### config.mk
export PLATFORM = asap7
export DESIGN_NAME = sat_counter
export DESIGN_NICKNAME = d
export VERILOG_FILES = /design/src/rtl/dff_response_checker_sat_counter.sv
export SDC_FILE = /design/constraint.sdc
export NUM_CORES = 1
export LEC_CHECK = 0
export ABC_AREA = 1
export BUFFER_PORTS_ARGS = -buffer_cell BUFx2_ASAP7_75t_R
export CAP_MARGIN = 10
export CORE_MARGIN = 0.75
export CORE_UTILIZATION = 25
export CORNER = BC
export DETAILED_ROUTE_END_ITERATION = 7
export GPL_TIMING_DRIVEN = 0
export PLACE_DENSITY_LB_ADDON = 0.05
export SLEW_MARGIN = 20
export SYNTH_ARGS = -nofsm -noshare
export SYNTH_HDL_FRONTEND = slang
export SYNTH_SLANG_ARGS = --single-unit
### constraint.sdc
# times in ps, capacitances in fF
create_clock -name clk -period 500 [get_ports clk]
set_input_delay 100 -clock clk [delete_from_list [all_inputs] [get_ports clk]]
set_output_delay 100 -clock clk [all_outputs]
set_load 5 [all_outputs]
### src/rtl/dff_response_checker_sat_counter.sv
// Saturating up-counter with enable and synchronous clear.
// Holds at all-ones instead of wrapping.
module sat_counter #(
    parameter int unsigned W = 16
) (
    input  logic         clk,
    input  logic         rst,
    input  logic         clr_i,
    input  logic         en_i,
    output logic [W-1:0] cnt_o
);

    logic [W-1:0] cnt_q;
    logic [W-1:0] cnt_d;
    logic         at_max;

    assign at_max = (cnt_q == {W{1'b1}});

    always_comb begin
        cnt_d = cnt_q;
        if (clr_i) begin
            cnt_d = '0;
        end else if (en_i && !at_max) begin
            cnt_d = cnt_q + W'(1);
        end
    end

    always_ff @(posedge clk or posedge rst) begin
        if (rst) begin
            cnt_q <= '0;
        end else begin
            cnt_q <= cnt_d;
        end
    end

    assign cnt_o = cnt_q;

endmodule

* Word-level counts from Yosys, hierarchy flattened
Cells that the tools add are included.
Storage, ports and cells: register bits 16, input bits 4, output and inout port bits 16
Cells by class: add/sub/neg operators 1, equal/unequal tests 1, mux-type cells 2, reduce and logical (&&, ||, !) cells 3
Operators by type and width (number):
- $mux 16 | 2
- $add 16x1->16 const B | 1
- $eq 16x16->1 const B | 1
- $reduce_bool 2->1 | 1
- $logic_and 1x1->1 | 1
- $logic_not 1->1 | 1

* Depth between registers and ports, before layout
Gate-level depths: netlist of run 1.
depth in word-level cells 5, mapped depth 8, gate-level depth less buffers 8

* Worst setup path before layout of run 1
No wires, ideal clock.
path type input-to-reg, start point input port clr_i, end point register cnt_q[10], in the netlist cnt_o[10], library setup time 15.4 ps, data arrival time 179.5 ps, required time 484.6 ps, setup slack 305.1 ps, cell stages on the path 5, cells stage by stage BUFx2 -> INVx1 -> AND2x2 -> NAND2x1 -> OAI21x1
On the way: word-level cells in the longest chain between the ends 1
RTL lines:
- from (decl) | RTL line 8 | input logic clr_i,
- $mux 16 / $reduce_bool 2->1 (equally long branches)
- to (signal assigned) | RTL line 32 | cnt_q <= cnt_d;
- to (decl) | RTL line 13 | logic [W-1:0] cnt_q;
Parallel ways exist; a longest one is shown, timed or not. A chain may end at the register's enable or synchronous reset.

* Worst setup path in the final report of run 1
start point register cnt_q[14], in the netlist cnt_o[14], end point output port cnt_o[14]
RTL lines:
- to (decl) | RTL line 10 | output logic [W-1:0] cnt_o
No word-level cell between the ends.

==> results of run 1 <==
==> stage by stage <==
step                      worst slack [ps]  cells  hold slack, ps
after detailed placement               276    239            41.9
after floorplan                        305    159            39.6
final                                  261    243            42.4
after global placement                 276    239            41.0
after CTS                              261    243            42.4
after global routing                   256    243            43.3
==> cell families after synthesis <==
group / after synthesis / share of synthesized area [%]
buf+inv: 29 / 7.72
simple gates: 65 / 34.6
flops: 16 / 33.8
compound gates: 26 / 17.4
xor+xnor: 7 / 6.26
other cells: 1 / 0.244
==> final cells by class <==
class | instances | area, um2 | share of cell area (%)
buffer | 3 | 0.233 | 1.05
clock buffer | 4 | 0.394 | 1.78
inverter | 26 | 1.15 | 5.21
multi-input combinational | 98 | 10.5 | 47.3
sequential | 16 | 6.07 | 27.4
tap | 62 | 1.81 | 8.17
tie | 16 | 0.700 | 3.16
timing repair buffer | 18 | 1.31 | 5.93
==> critical path, stage by stage, from the launching register on <==
cell and delay (ps):
DFFASRHQNx1 59, INVx1 22, BUFx2 24
==> routing by layer <==
| metal | vias to the layer above | track usage [%] | wire [um] |
|---|---|---|---|
| M1 | 493 | - | - |
| M2 | 701 | 11.4 | 164 |
| M3 | 31 | 9.96 | 182 |
| M4 | 14 | 1.36 | 13 |
| M5 | 0 | 1.76 | 13 |
| M6 | 0 | 0 | 0 |
| M7 | - | 0 | 0 |
==> power groups by stage <==
stage | logic [mW] | registers, mW | clock network [mW]
6_report | 0.0165 | 0.0311 | 0.0353
5_1_grt | 0.0175 | 0.0312 | 0.0374
4_1_cts | 0.0167 | 0.0311 | 0.0360
3_5_place_dp | 0.0167 | 0.0321 | 0
3_3_place_gp | 0.0166 | 0.0320 | 0
2_1_floorplan | 0.0136 | 0.0318 | 0
==> path summary, 6_finish.rpt <==
| path | startpoint | to | slack (ps) |
|---|---|---|---|
| worst max-delay path | cnt_o[14] | cnt_o[14] | 261 |
| worst min register to register | cnt_o[2] | cnt_o[2] | 42 |
| worst max register to register | cnt_o[0] | cnt_o[14] | 283 |
| min in group asynchronous | rst | cnt_o[2] | 88 |
| worst min-delay path | cnt_o[2] | cnt_o[2] | 42 |
| max in group asynchronous | rst | cnt_o[15] | 393 |
==> synth_stat cells <==
master       count  area share [%]
AND2x2           2            0.97
AND3x1           2            0.97
AO21x1           3             1.5
AO31x2           1             1.3
AOI211x1         1            0.97
AOI21x1         11             7.1
BUFx2            2            0.81
BUFx3            1            0.49
DFFASRHQNx1     16              34
INVx1           25             6.1
INVx2            1            0.32
NAND2x1         27              13
NAND2x2          1            0.81
NAND3x1          4             3.6
NOR2x1          26              13
NOR2x2           3             2.4
OAI21x1         10             6.5
TIEHIx1          1            0.24
XOR2x2           7             6.3
==> metrics, run 1 <==
Clk Latency, worst-skew pair=roughly 35 ps; Die Y=between 9 and 10 um; site row count=31; Wirelength per Cell=1.54 um; most common cell after layout, fill and taps aside=NAND2x1; largest net degree at the start of global routing=17; sequential area share after synthesis=33.8%; Final Hold Violating Endpoints=0; gp weighted congestion=between 0.5 and 0.6; Top Ports=20; first-pass GRT wire length=608 um; max-cap violations=0; initial core utilization=between 20% and 30%; Distinct cells, synth=19; worst rel slew slack=approximately 66%; Period minus WS final=approximately 240 ps; Syn Inst Count=144; unrepaired setup endpoints after global routing=false; Seq pwr share=37.5%; period utilization=a little under half; Fmax achieved=between 4000 and 5000 MHz; area delta synth->final=23.2%; First-pass DRT Iterations=3; clock network power share=approximately 43%; Global Route Usage Sum=just over 5%; power per cell area=around 3700 mW/mm2; Mean Syn Cell Area=roughly 0.12 um2; NumNets Final=approximately 190; Antenna Cells=0; Routed Antenna Nets=0; routed vias/inst=around 5.1; Hold Path Stages=1; measured slew at the worst slew-check pin=roughly 110 ps; Hold WC Path Type=reg2reg; Int Power=51.6 uW; Final HPWL DP=around 290 um; DR vias=about 1200; Setup Fix Bufs, Post-CTS=0; Syn. warnings=1; #FFs+latches synth=16; Worst Setup Path Type=reg2out; final instance area=approximately 22 um2; critical path arrival=roughly 140 ps; outcome=complete, no violations; Pleak=10.2 nW; most frequent cells in the layout=27 x NAND2x1, 26 x NOR2x1, 25 x INVx1, 23 x BUFx2; core footprint=roughly 70 um2; post-CTS sizing=0; crit path capture type=primary output; largest buffer count on any clock path=2; WP data required=approximately 400 ps; Port Buffer Count=18; P_sw=approximately 31 uW; clock slew seen by the registers of the worst setup and hold paths=between 20 and 30 ps; number of global-route vias before repair=about 1200; Switching Fraction=37.6%; Overflow after GRT=0; Setup violations, final=0; CTS tree=done; DRC=0; First DRT Iteration DRCs=34; Worst Reg2Reg Path Length in Cells=7; number of fill cells=370; Clock H-tree levels=1; Synth Cell Area=approximately 18 um2; max-slew violation count=0; DIE AREA=approximately 99 um2; detailed-route wire length=~370 um; Setup Skew=~3.4 ps; total power=roughly 83 uW; root buffer cell=BUFx2; layout cell share with drive strength beyond 1=about 22%; Worst setup SP type=flop; # clock sinks=16; placed cell areas=about 22 um2; cts bufs inserted=3; cts hold-fix bufs=0; max reg flops=16; Setup TNS=0 ps; Finished Core Util=between 30% and 40%; Worst VDD drop=between 1000 and 1500 uV; combinational share of power=between 10% and 20%; Die Wd=about 10 um; CP Max Fanout=4
(Power assumes the default switching activity.)
==> run 2, diff against run 1 <==
==> constraint.sdc (replaced) <==
# times in ps, capacitances in fF
create_clock -name clk -period 215 [get_ports clk]
set_input_delay 43 -clock clk [delete_from_list [all_inputs] [get_ports clk]]
set_output_delay 43 -clock clk [all_outputs]
set_load 5 [all_outputs]
==> run 2 against run 1 <==
Effect of this change: core utilization is 1.4 points higher; power grew 140%; flip-flop and latch count stayed put; clock power up 130%; global-route usage hardly changed; die area stayed put; critical path depth is 5 higher; sequential power is 130% higher; clock skew shrank 0.58 ps; first-iteration DRC count down 2.9%; sequential share of layout area is 1.2 points lower; setup slack got worse by 250 ps; critical path type is now reg2reg.
==> metrics, run 2 (synthesized netlist as in run 1, its figures left out) <==
outcome=complete, no violations; most frequent cells in the layout=27 x NAND2x1, 26 x NOR2x1, 25 x INVx1, 23 x BUFx2; routed vias/inst=just over 5; initial core utilization=between 20% and 30%; first-pass GRT wire length=roughly 600 um; Overflow after GRT=0; Pleak=between 10 and 15 nW; Global Route Usage Sum=under 10%; detailed-route wire length=about 380 um; site row count=31; unrepaired setup endpoints after global routing=false; Antenna Cells=0; Die Y=~10 um; root buffer cell=BUFx2; max-cap violations=0; Wirelength per Cell=1.51 um; DRC=0; Fmax achieved=a little under 5000 MHz; Setup Skew=roughly 2.9 ps; Clock H-tree levels=1; largest buffer count on any clock path=2; measured slew at the worst slew-check pin=between 100 and 150 ps; cts bufs inserted=3; Finished Core Util=32.8%; Worst VDD drop=2670 uV; CP Max Fanout=10; critical path arrival=~220 ps; DR vias=about 1300; NumNets Final=about 200; Clk Latency, worst-skew pair=between 30 and 40 ps; Routed Antenna Nets=0; Port Buffer Count=18; max-slew violation count=0; Worst setup SP type=flop; Hold WC Path Type=in2reg; Worst Setup Path Type=reg2reg; Top Ports=20; power per cell area=around 8500 mW/mm2; Die Wd=around 10 um; area delta synth->final=28.8%; Final HPWL DP=between 200 and 300 um; CTS tree=done; worst rel slew slack=approximately 65%; Setup violations, final=0; Setup TNS=0 ps; number of global-route vias before repair=approximately 1300; cts hold-fix bufs=0; gp weighted congestion=between 0.5 and 0.6; Slowest cell on crit path=DFFASRHQNx1; largest net degree at the start of global routing=17; clock slew seen by the registers of the worst setup and hold paths=approximately 25 ps; # clock sinks=16; WP data required=between 200 and 250 ps; crit path capture type=flop; Period minus WS final=~200 ps; max reg flops=16; period utilization=between 90 and 100%; layout cell share with drive strength beyond 1=between 20% and 30%; DIE AREA=slightly below 100 um2; Worst path max stage delay=between 50 and 60 ps; First-pass DRT Iterations=3; core footprint=slightly above 70 um2; total power=197 uW; most common cell after layout, fill and taps aside=NAND2x1; First DRT Iteration DRCs=33; critical path cell sequence=NOR2x2 > NAND2x2 > NOR2x2 > AOI21x1 > BUFx4f > OAI21x1 > AOI21x1; Final Hold Violating Endpoints=0
-- run 2: changes by cell type in the layout (fill, tap and decap cells not counted), sizes merged --
| cell | before | now |
|---|---|---|
| BUF | 25 | 36 |
-- run 2: final cells by class --
type / instances / area, um2
clock buffer: 4 / 0.394
inverter: 26 / 1.15
sequential: 16 / 6.07
multi-input combinational: 98 / 10.5
tap: 62 / 1.81
fill: 377 / 47.4
timing repair buffer: 29 / 2.27
buffer: 3 / 0.262
tie: 16 / 0.700
-- run 2: power breakdown --
part,internal [mW],total [mW],switching [mW]
registers,0.0674,0.0708,0.00335
clock network,0.0398,0.0818,0.0419
logic,0.0167,0.0448,0.0281
-- run 2: what timing repair did --
item / 4_1_cts / 5_1_grt
setup buffers: 2 / 9
resized for setup: 0 / 1
setup endpoints to repair: 3 / 11
pin swaps: 0 / 1
-- run 2: worst paths after layout --
kind                       startpoint   endpoint  slack (ps)  cells past startpoint
max in group asynchronous         rst   cnt_o[7]         165                      2
setup reg to reg             cnt_o[0]  cnt_o[14]          14                      7
setup / recovery             cnt_o[0]  cnt_o[14]          14                      7
hold / removal                   en_i  cnt_o[15]          28                      3
min in group asynchronous         rst   cnt_o[2]          31                      2
hold reg to reg              cnt_o[2]   cnt_o[2]          42                      1
-- run 2: critical path, delay by kind of cell, from the launching register on --
| family | cells | cell delay, ps |
|---|---|---|
| AOI/OAI and AO/OA | 3 | 47 |
| buffers and inverters | 1 | 28 |
| DFF | 1 | 53 |
| and+or+nand+nor | 3 | 54 |
-- run 2: routing by layer --
layer	routed length, um	GRT usage, %	part of all wire (%)
M2	165	11.5	43
M3	191	10.0	50
M4	14	1.36	3.6
M5	13	1.76	3.4
M6	0	0	0
M7	0	0	0
-- run 2: through the flow --
stage,setup WS (ps),hold WS [ps],instance area (um2),std cells
4_1_cts,0.225,27.1,22.3,245
2_1_floorplan,21.4,39.6,18.6,159
6_report,14.0,27.7,23.1,254
5_1_grt,3.36,26.8,23.1,254
3_3_place_gp,2.28,41.0,21.7,239
3_5_place_dp,0.499,41.9,21.7,239
==> run 3, diff against run 2 <==
--- a/config.mk
+++ b/config.mk
@@ -8,9 +8,12 @@
 export ABC_AREA = 1
 export BUFFER_PORTS_ARGS = -buffer_cell BUFx2_ASAP7_75t_R
 export CAP_MARGIN = 10
+export CORE_ASPECT_RATIO = 1.5
 export CORE_MARGIN = 0.75
 export CORE_UTILIZATION = 25
 export CORNER = BC
+export CTS_BUF_LIST = BUFx8_ASAP7_75t_R
+export CTS_CLUSTER_SIZE = 20
 export DETAILED_ROUTE_END_ITERATION = 7
 export GPL_TIMING_DRIVEN = 0
 export PLACE_DENSITY_LB_ADDON = 0.05
==> run 3 against run 2 <==
Effect of this change: register-to-register slack worse by 2 ps; count of clock-buffer cells in the layout is 1 lower; worst hold slack better by 2.0 ps; final area is 2.0% higher; setup slack worse by 1.9 ps; critical path depth stayed put; combinational power is 0.9% higher; first-iteration DRC count is 91% lower; critical path type unchanged; critical endpoint unchanged; largest power group unchanged.
==> metrics, run 3 (synthesized netlist as in run 1, its figures left out) <==
cts hold-fix bufs=0; area delta synth->final=31.3%; max-slew violation count=0; First DRT Iteration DRCs=3; layout cell share with drive strength beyond 1=approximately a quarter; gp weighted congestion=slightly above 0.5; largest net degree at the start of global routing=17; Worst Reg2Reg Path Length in Cells=7; Worst setup SP type=flop; Slowest cell on crit path=DFFASRHQNx1; most common cell after layout, fill and taps aside=NAND2x1; DRC=0; CP Max Fanout=10; Fmax achieved=4930 MHz; Overflow after GRT=0; Worst path max stage delay=about 54 ps; M4 wire length=~13 um; Port Buffer Count=18; number of fill cells=roughly 400; NumNets Final=between 150 and 200; wire length on M2=between 100 and 150 um; Hold Crit Start=en_i; cts bufs inserted=3; critical path cell sequence=NOR2x2 > NAND2x2 > NOR2x2 > AOI21x1 > BUFx4f > OAI21x1 > AOI21x1; first-pass GRT wire length=roughly 620 um; most frequent cells in the layout=27 x NAND2x1, 26 x NOR2x1, 25 x INVx1, 20 x BUFx2; worst rel slew slack=66.9%; Clock H-tree levels=1; unrepaired setup endpoints after global routing=false; final instance area=roughly 24 um2; Hold Path Stages=3; clock slew seen by the registers of the worst setup and hold paths=between 10 and 15 ps; Hold WC Path Type=in2reg; placed cell areas=approximately 22 um2; Final Hold Violating Endpoints=0; WP data required=235 ps; Register Area=6.07 um2; Top Ports=20; R2R Path Start=cnt_o[1]; Finished Core Util=~33%; Setup violations, final=0; number of global-route vias before repair=between 1000 and 1500; Final HPWL DP=a little under 300 um; root buffer cell=BUFx8; critical path arrival=between 200 and 250 ps; Setup crit start=cnt_o[1]; crit path capture type=flop; core footprint=approximately 71 um2; multi-input logic area=10.5 um2; initial core utilization=25.3%; outcome=complete, no violations; total power=between 200 and 250 uW; Worst R2R End=cnt_o[14]; detailed-route wire length=between 300 and 400 um; period utilization=a little over nine tenths; CTS tree=done; Hold Slack=roughly 30 ps; Setup TNS=0 ps; max reg flops=16; DIE AREA=between 90 and 100 um2; Global Route Usage Sum=between 5 and 6%; Period minus WS final=203 ps; routed vias/inst=approximately 4.8; Die Wd=8.42 um; DR vias=approximately 1300; Clk Latency, worst-skew pair=roughly 34 ps; Worst Setup Path Type=reg2reg; Worst VDD drop=approximately 2600 uV; largest buffer count on any clock path=2; Wirelength per Cell=1.45 um; Pleak=approximately 11 nW; max-cap violations=0; power per cell area=between 9000 and 10000 mW/mm2; Hold Path Sink=cnt_o[15]; measured slew at the worst slew-check pin=106 ps; FF-to-FF setup slack=roughly 12 ps; Setup Skew=around 1.4 ps; Antenna Cells=0; Die Y=around 12 um; First-pass DRT Iterations=2; site row count=38; M3 wire len=213 um; # clock sinks=16; Routed Antenna Nets=0
## run 3: cell types whose count changed in the layout (fill, tap and decap cells not counted), sizes merged
cell,previous run,this run
BUF,36,34
## run 3: how the worst max path moves through the flow
stage                endpoint  slack, ps  cells after the start
finish              cnt_o[14]         12                      7
floorplan           cnt_o[14]         21                      7
global route        cnt_o[14]          3                      7
global placement    cnt_o[14]          1                      7
detailed placement  cnt_o[14]        0.7                      7
CTS                 cnt_o[14]        0.2                      7
## run 3: layout make-up
cell class                 instances  area share, %
tap                               76           9.41
clock buffer                       3           2.23
timing repair buffer              28           9.28
tie                               16           2.97
multi-input combinational         98           44.4
buffer                             3           1.11
inverter                          26           4.89
sequential                        16           25.7
## run 3: per-layer routing
metal  vias up  GRT usage [%]  share of wire, %
M1         512              -                 -
M2         715           10.5                38
M3          33           11.7                55
M4          16           1.29               3.4
M5           0           1.73               3.1
M6           0              0                 0
M7           -              0                 0
## run 3: critical path, delay by kind of cell (launching register included)
| kind | cells | cell delay [ps] |
|---|---|---|
| and+or+nand+nor | 3 | 54 |
| buffers and inverters | 1 | 26 |
| AOI/OAI and AO/OA | 3 | 47 |
| DFF | 1 | 54 |
## run 3: repair_timing
action                     4_1_cts  5_1_grt
setup endpoints to repair        1       13
gates resized for setup          0        1
pin swaps                        0        1
setup buffers                    1        9
## run 3: through the flow
| stage | std cells | worst slack, ps |
|---|---|---|
| global placement | 253 | 1.02 |
| global route | 266 | 2.76 |
| detailed placement | 253 | 0.676 |
| floorplan | 159 | 21.4 |
| CTS | 257 | 0.232 |
| finish | 266 | 12.0 |
## run 3: power breakdown
group | switching [mW] | internal (mW)
logic | 0.0278 | 0.0174
registers | 0.00374 | 0.0682
clock network | 0.0405 | 0.0633
